==> config.mk <==
export PLATFORM = ihp-sg13g2
export DESIGN_NAME = router_eject_buf
export DESIGN_NICKNAME = d
export VERILOG_FILES = /design/src/rtl/router_eject_buf.sv
export SDC_FILE = /design/constraint.sdc
export NUM_CORES = 1
export LEC_CHECK = 0
export BUFFER_PORTS_ARGS = -buffer_cell sg13g2_buf_2
export CAP_MARGIN = 5
export CORE_ASPECT_RATIO = 1.75
export CORE_MARGIN = 20
export CORE_UTILIZATION = 49
export CTS_CLUSTER_SIZE = 8
export DETAILED_ROUTE_END_ITERATION = 8
export PLACE_DENSITY = 0.79
export SLEW_MARGIN = 0
export SYNTH_ARGS = -nofsm -noshare
export SYNTH_HDL_FRONTEND = slang
export SYNTH_SLANG_ARGS = --single-unit
==> constraint.sdc <==
create_clock -name clk -period 1.8 [get_ports clk]
set_input_delay 0.09 -clock clk [delete_from_list [all_inputs] [get_ports clk]]
set_output_delay 0.09 -clock clk [all_outputs]
set_load 0.02 [all_outputs]
==> src/rtl/router_eject_buf.sv <==
// router_eject_buf
// Ejection buffer between a two-VC router output port and the local core.
// Each VC has its own DEPTH-entry FIFO. Incoming flits are acknowledged one
// cycle after acceptance. A round-robin arbiter picks which VC is presented to
// the core, and that choice is held while the core stalls.
//
// Ports
//   clk      : clock, all state changes on the rising edge
//   RST_     : asynchronous active-low reset
//   IDATA    : flit from router, [34:33] type (01 head, 00 body, 10 tail,
//              11 head+tail), [32:0] payload
//   IVALID   : IDATA valid this cycle
//   IVCH     : VC of the incoming flit
//   OACK     : per-VC one-cycle accept pulse back to the router
//   ORDY     : per-VC buffer has a free slot
//   OLCK     : per-VC packet in progress
//   ODATA    : flit presented to the core
//   OVALID   : ODATA valid
//   OVCH     : VC of ODATA
//   IREADY   : core accepts the presented flit
//   OERR     : sticky protocol / overflow error
//   PKT_CNT  : (only with EJECT_PKT_CNT_EN) count of packets delivered to the
//              core, 16 bits, wrapping
//
// Optional feature macro: EJECT_PKT_CNT_EN adds the PKT_CNT output and its counter.

module router_eject_buf #(
  parameter int DEPTH = 4
) (
  input  logic        clk,
  input  logic        RST_,
  input  logic [34:0] IDATA,
  input  logic        IVALID,
  input  logic        IVCH,
  output logic [1:0]  OACK,
  output logic [1:0]  ORDY,
  output logic [1:0]  OLCK,
  output logic [34:0] ODATA,
  output logic        OVALID,
  output logic        OVCH,
  input  logic        IREADY,
`ifdef EJECT_PKT_CNT_EN
  output logic [15:0] PKT_CNT,
`endif
  output logic        OERR
);

  localparam int PTR_W = $clog2(DEPTH);
  localparam int CNT_W = PTR_W + 1;

  localparam logic [1:0] TYPE_BODY = 2'b00;
  localparam logic [1:0] TYPE_HEAD = 2'b01;
  localparam logic [1:0] TYPE_TAIL = 2'b10;

  logic [34:0]            mem [2][DEPTH];
  logic [1:0][PTR_W-1:0]  wr_ptr;
  logic [1:0][PTR_W-1:0]  rd_ptr;
  logic [1:0][CNT_W-1:0]  count;

  logic [1:0] flit_type;
  logic       accept;
  logic       drop;
  logic       proto_err;
  logic [1:0] push;
  logic [1:0] pop_vc;
  logic       pop;
  logic [1:0] not_empty;
  logic       rr_vc;
  logic       grant;
  logic       last_vc;
  logic       hold;
  logic       held_vc;

  // Ready is taken from the registered count only, so a pop in the same
  // cycle never opens a slot early. Counts reset to zero, which makes ORDY
  // read all-ones while reset is held.
  always_comb begin
    for (int v = 0; v < 2; v++) begin
      ORDY[v]      = count[v] < CNT_W'(DEPTH);
      not_empty[v] = count[v] != '0;
    end
  end

  // Input-side decode. A flit to a full VC is dropped and flagged. Protocol
  // checks look at the lock state of the target VC before this flit.
  always_comb begin
    flit_type = IDATA[34:33];
    accept    = IVALID && ORDY[IVCH];
    drop      = IVALID && !ORDY[IVCH];
    push[0]   = accept && !IVCH;
    push[1]   = accept && IVCH;
    proto_err = accept &&
                (((flit_type == TYPE_HEAD) && OLCK[IVCH]) ||
                 (((flit_type == TYPE_BODY) || (flit_type == TYPE_TAIL)) && !OLCK[IVCH]));
  end

  // Output arbitration. When both VCs hold data, the one not popped last wins.
  // Once a flit has been presented and stalled, the held choice overrides
  // the round-robin pick so the data the core sees cannot change under it.
  always_comb begin
    rr_vc     = (not_empty[0] && not_empty[1]) ? ~last_vc : not_empty[1];
    grant     = hold ? held_vc : rr_vc;
    OVALID    = not_empty[grant];
    OVCH      = grant;
    ODATA     = mem[grant][rd_ptr[grant]];
    pop       = OVALID && IREADY;
    pop_vc[0] = pop && !grant;
    pop_vc[1] = pop && grant;
  end

  // Storage array has no reset; stale entries are invisible once counts clear.
  always_ff @(posedge clk) begin
    if (accept) begin
      mem[IVCH][wr_ptr[IVCH]] <= IDATA;
    end
  end

  // Pointers wrap naturally because DEPTH is a power of two. A push and pop
  // on the same VC in one cycle leave the count unchanged.
  always_ff @(posedge clk or negedge RST_) begin
    if (!RST_) begin
      wr_ptr <= '0;
      rd_ptr <= '0;
      count  <= '0;
    end else begin
      for (int v = 0; v < 2; v++) begin
        if (push[v]) wr_ptr[v] <= wr_ptr[v] + 1'b1;
        if (pop_vc[v]) rd_ptr[v] <= rd_ptr[v] + 1'b1;
        if (push[v] && !pop_vc[v]) begin
          count[v] <= count[v] + 1'b1;
        end else if (!push[v] && pop_vc[v]) begin
          count[v] <= count[v] - 1'b1;
        end
      end
    end
  end

  // Acknowledge, packet lock and sticky error. Head+tail flits are
  // self-contained and leave the lock untouched.
  always_ff @(posedge clk or negedge RST_) begin
    if (!RST_) begin
      OACK <= 2'b00;
      OLCK <= 2'b00;
      OERR <= 1'b0;
    end else begin
      OACK <= push;
      if (accept) begin
        if (flit_type == TYPE_HEAD) begin
          OLCK[IVCH] <= 1'b1;
        end else if (flit_type == TYPE_TAIL) begin
          OLCK[IVCH] <= 1'b0;
        end
      end
      if (drop || proto_err) begin
        OERR <= 1'b1;
      end
    end
  end

  // Arbiter history. last_vc resets to VC1 so VC0 is favoured first.
  always_ff @(posedge clk or negedge RST_) begin
    if (!RST_) begin
      last_vc <= 1'b1;
      hold    <= 1'b0;
      held_vc <= 1'b0;
    end else begin
      if (pop) last_vc <= grant;
      hold    <= OVALID && !IREADY;
      held_vc <= grant;
    end
  end

`ifdef EJECT_PKT_CNT_EN
  // Bit 34 is set for both tail and head+tail, i.e. the last flit of a packet.
  always_ff @(posedge clk or negedge RST_) begin
    if (!RST_) begin
      PKT_CNT <= 16'h0000;
    end else if (pop && ODATA[34]) begin
      PKT_CNT <= PKT_CNT + 16'h0001;
    end
  end
`endif

endmodule

* After elaboration in Yosys (flattened, before gate mapping)
Memories as Yosys holds them, arrays and structs flattened.
Index checks and enable logic that the tools add are counted.
** Word-level totals
- RAM bits :: 280
- Flip-flop bits (word level) :: 22
- Memories :: 1
- Output and inout port bits :: 44
- Input bits :: 40
- Word-level logic and storage cells :: 101
** Operators by class
- Mux-type cells :: 27
- Reduce and logical (&&, ||, !) cells :: 37
- Add/subtract/negate cells :: 8
- Bitwise logic cells :: 6
- $lt $le $gt $ge :: 8
- Equality and inequality tests :: 2
** Memories
- mem :: words 2, bits a word 140, rd ports 1, clocked after Yosys merged registers in 0, wr ports 1, RTL line 55 : logic [34:0] mem [2][DEPTH];
** Operator list (number)
- 2-to-1 mux 140 bit :: 1
- 2-to-1 mux 35 bit :: 3
- binary-select mux 35 bit (select 2 bit) :: 1
- demux 35 bit (select 2 bit) :: 1
- logical AND 1 bit :: 18
- 2-to-1 mux 2 bit :: 6
- 2-to-1 mux 3 bit :: 4
- 2-to-1 mux 1 bit :: 10
- zero test 1 bit :: 9
- adder 2 x 1 -> 2 bit (second input constant) :: 4
- adder 3 x 1 -> 3 bit (second input constant) :: 2
- greater-or-equal comparator 3 bit (second input constant) :: 2
- < comparator 3 bit (second input constant) :: 2
- inverter 2 -> 3 bit :: 2
- nonzero test 2 bit :: 3
- nonzero test 3 bit :: 2
- subtractor 3 x 1 -> 3 bit (second input constant) :: 2
- < comparator 1 x 2 -> 1 bit (second input constant) :: 2
- logical OR 1 bit :: 3
- < comparator 3 x 1 -> 1 bit (second input constant) :: 1
- bitwise AND 2 bit :: 1
- equality test 2 x 1 -> 1 bit (second input constant) :: 1
- equality test 2 bit (second input constant) :: 1
- zero test 2 bit :: 1
- other kinds (6) :: 6

* Longest topological paths before layout
- Word-level depth :: 11
- Gate-level depth with buffers :: 10
- Depth with buffers taken out :: 6

* Least setup slack after synthesis
No wires, ideal clock.
- Path type :: register to output
- Start point :: register count[3] (netlist bit)
- End point :: output ODATA[10]
- Data required time :: 1710 ps
- Cell stages (with the launch flop) :: 10
- Arrival :: 1188 ps
- Slack :: 522 ps
- Buffers on the path :: 4
- Cells stage by stage :: dfrbpq_1 buf_8 or3_1 buf_8 nor3_1 nor3_2 a21oi_2 buf_8 buf_16 mux4_1
** Between the ends
- Cells in the longest elaborated chain, start to end :: 10
- Elaborated cells between the ends (all ways) :: 11
- Classes of those cells :: mux (7); bitwise (1); reduce/logical (2); memory (1)
** RTL lines
- from (decl) :: RTL line 58 : logic [1:0][CNT_W-1:0] count;
- from (signal, indexed assignment) :: RTL line 130 : count[v] <= count[v] + 1'b1;
- from (signal, indexed assignment) :: RTL line 132 : count[v] <= count[v] - 1'b1;
- nonzero test 3 bit (*) :: RTL line 80 : not_empty[v] = count[v] != '0;
- logical AND 1 bit :: RTL line 101 : rr_vc = (not_empty[0] && not_empty[1]) ? ~last_vc : not_empty[1];
- 2-to-1 mux 1 bit (*) :: RTL line 101
- 2-to-1 mux 1 bit (*) :: RTL line 102 : grant = hold ? held_vc : rr_vc;
- 2-to-1 mux 2 bit (not written as such) (2 in series) :: RTL line 105 : ODATA = mem[grant][rd_ptr[grant]];
- inverter 2 -> 3 bit (not written as such) :: RTL line 105
- binary-select mux 35 bit (select 2 bit) (*) :: RTL line 105
- 2-to-1 mux 35 bit (not written as such) (*) (2 in series) :: RTL line 105
- to (decl) :: RTL line 38 : output logic [34:0] ODATA,
Mark *: on every way between the ends. The rest lies on a longest branch, timed or not. The select of a mux whose other input is x is not followed.

* Final worst setup path
- Start point :: register count[2] (netlist bit)
- End point :: output ODATA[3]
** Between the ends
- Cells in the longest elaborated chain, start to end :: 10
- Elaborated cells between the ends (all ways) :: 11
- Classes of those cells :: mux (7); bitwise (1); reduce/logical (2); memory (1)
** RTL lines (RTL line)
- nonzero test 3 bit (*) :: 80
- logical AND 1 bit (*) :: 101
- 2-to-1 mux 1 bit (*) :: 101
- 2-to-1 mux 1 bit (*) :: 102
- 2-to-1 mux 2 bit (not written as such) (2 in series) :: 105
- inverter 2 -> 3 bit (not written as such) :: 105
- binary-select mux 35 bit (select 2 bit) (*) :: 105
- 2-to-1 mux 35 bit (not written as such) (*) (2 in series) :: 105
Marks and branches as above.

==> metrics.cfg <==
[status]
outcome=finished, final reports clean

[worst_hold_path]
hp-class=in2reg
hold_start=IVALID

[critical_path]
crit_type=reg2out
crit_slowest_cell=dfrbpq_1
path_cells=or3_1, or3_1, o21ai_1, a21oi_2, buf_8, buf_1, mux4_1, buf_2
startpoint=count[2]
crit_top_cell=or3_1
cp.required_ns=1.71
crit_path_max_fanout=6
crit_family=simple AND/OR/NAND/NOR gates
cp-end-kind=primary output
r2r_start=count[2]
path_buf_inv=3
start_kind=register
worst-endpoint-arrival_ns=1.61
max_stage_delay_ns=0.23

[synthesis]
syn_area_per_cell_sq_um=27.5
synth_area_leaders=dfrbpq_1, mux2_1, mux2_2
seq_area_frac_synth_pct=56.1
ys_top_cells_by_count=mux2_1, dfrbpq_1, mux2_2
synth-seq-cells=302
synthCells=961
yosysMostFrequentCell=mux2_1
mappedNetlistArea_sq_mm=0.0264
synth_ff_type=dfrbpq_1
synth_top_area_share_pct=56.1
yosysWarnings=1
ys_types=35
yosysTopAreaCell=dfrbpq_1

[timing]
fmax_mhz=589
slew_violations=0
finalSetupViolCount=0
drv_fanout=0
slew_headroom_pct=84.8
min_period_ns=1.70
clock_skew_ns=0.00310
hold_viol_final=0
worst_slew_pin_slew_ns=0.381
final.period_utilization_pct=94.4
rsz0062_at_grt=yes

[clock_network]
cts_tree=done
h-tree-depth=3
cts.reportedPaths.clkPinSlew_ns=0.02
clk_latency_ns=0.27
cts.sinks=302
clockBufferDepth=3
cts_buffers=47
cts-root-buf=buf_16

[route]
avgViaCountPerCell=5.88
dr.first_iter.drc_count=349
dr.pass1.iters=4
route.metal3.wl_um=17400
drc_errors=0
metal4_length_um=537
wl_per_cell_um=31.8
num_vias=8095
antenna_left=0
wl_metal2_um=25900
wl_um=43800

[place]
dpl.hpwl_um=32400
io_buffers=83
gp_routability_congestion=0.492

[layout]
fin_util_pct=58.5
area_delta_synth_final_pct=17.4
fill_cells=2534
multi_input_area_sq_mm=0.0100
drive_gt1_share_pct=21.9
seq_area_sq_mm=0.0148
insertedDiodeCount=0
nets=1415

[floorplanning]
taps=0
die-width_um=215
coreArea_sq_mm=0.0530
io_pins=84
start_util_pct=49.8
row_count=80
die_area_sq_mm=0.0748
fp.dieH_um=347

[grt]
grt_pass1_wl_um=66500
gr-usage-all-layers_pct=7.84
grt_pass1_vias=8912
antenna_found_initial=0
grt_max_degree=9
grt_overflow=0

[run]
drv_cap=0

[power]
power.leakage_nw=1620
power_density_mw_per_mm2=954
p_total_mw=29.6
ir_worst_vdd_uv=14100

==> cell families after synthesis <==
logic type	synth area share (%)
other cells	0.0275
flops	56.1
compound gates	1.18
buf+inv	5.98
xor+xnor	0.715
mux	34.3
simple gates	1.72
==> through the flow <==
stage	setup slack, ns	TNS, ns	std cells	cell area, sq um	hold slack, ns
after floorplan	0.522	0	1240	28400	0.143
after global placement	0.242	0	1317	28600	0.245
after detailed placement	0.203	0	1317	28600	0.247
after CTS	0.00703	0	1370	30900	0.0117
after global routing	-0.0177	-0.0728	1376	31000	0.0126
final	0.101	0	1376	31000	0.0450
==> state kept, by name, indices dropped and copies added, names as in the netlist <==
signal   flops
rd_ptr       4
last_vc      1
count        6
held_vc      1
hold         1
wr_ptr       4
OLCK         2
mem        280
OERR         1
OACK         2
==> layer usage <==
layer | track usage, % | vias to the layer above | share of wire (%)
Metal2 | 21.0 | 3716 | 59
Metal3 | 11.2 | 96 | 40
Metal5 | 0 | - | 0
Metal4 | 0.0115 | 0 | 1.2
Metal1 | - | 4283 | -
==> report_power, final <==
group	switching, mW	internal, mW
clock	1.97	3.96
combinational	3.46	5.64
sequential	1.16	13.4
==> what timing repair did <==
item,CTS,global route
endpoints found under the setup margin,28,30
setup buffers,1,6
hold buffers,2,0
hold endpoints to repair,4,0
pin swaps,2,3
resized for setup,4,15
==> cell usage in the layout (no fill, tap or decap) <==
| master | n |
|---|---|
| mux2_1 | 306 |
| buf_2 | 108 |
| nand2_1 | 14 |
| a21o_1 | 1 |
| nand3b_1 | 1 |
| mux4_1 | 37 |
| dlygate4sd3_1 | 2 |
| nor2_1 | 11 |
| inv_2 | 2 |
| or2_1 | 1 |
| nor2b_2 | 1 |
| nor4_2 | 1 |
| or3_1 | 2 |
| or3_2 | 1 |
| inv_4 | 1 |
| buf_4 | 13 |
| dfrbpq_1 | 297 |
| tiehi | 280 |
| nor3_2 | 3 |
| a22oi_1 | 2 |
| nand3_1 | 3 |
| buf_1 | 55 |
| o21ai_1 | 21 |
| mux2_2 | 105 |
| nand2_2 | 3 |
| a21oi_1 | 8 |
| buf_16 | 49 |
| nor2b_1 | 1 |
| xnor2_1 | 13 |
| buf_8 | 9 |
| inv_1 | 10 |
| a21oi_2 | 1 |
| dfrbpq_2 | 5 |
| and3_1 | 1 |
| and2_1 | 2 |
| nor3_1 | 4 |
| nand2b_1 | 2 |
==> area by class of cell <==
class                      count  share of cell area [%]
clock buffer                  49                    7.17
multi-input combinational    545                    32.4
timing repair buffer         187                    5.85
clock inverter                 1                  0.0234
tie                          280                    6.56
inverter                      12                   0.234
sequential                   302                    47.8
==> worst paths after layout <==
path | slack, ns | to | depth (start not counted)
max | 0.10 | ODATA[3] | 8
min | 0.04 | OERR | 2
max reg2reg | 0.24 | mem[0][126] | 6
min reg2reg | 0.29 | mem[0][104] | 2
max in group asynchronous | 0.94 | wr_ptr[1] | 4
min in group asynchronous | 0.39 | OLCK[1] | 2
==> worst reg2reg max path: stages (launching register included) <==
cell and delay [ns]:
dfrbpq_1 0.23, nor2_1 0.15, nand2_2 0.18, nor3_1 0.35, buf_2 0.19, buf_2 0.15, mux2_1 0.19
No activity file was read; power rests on OpenSTA's default activity.
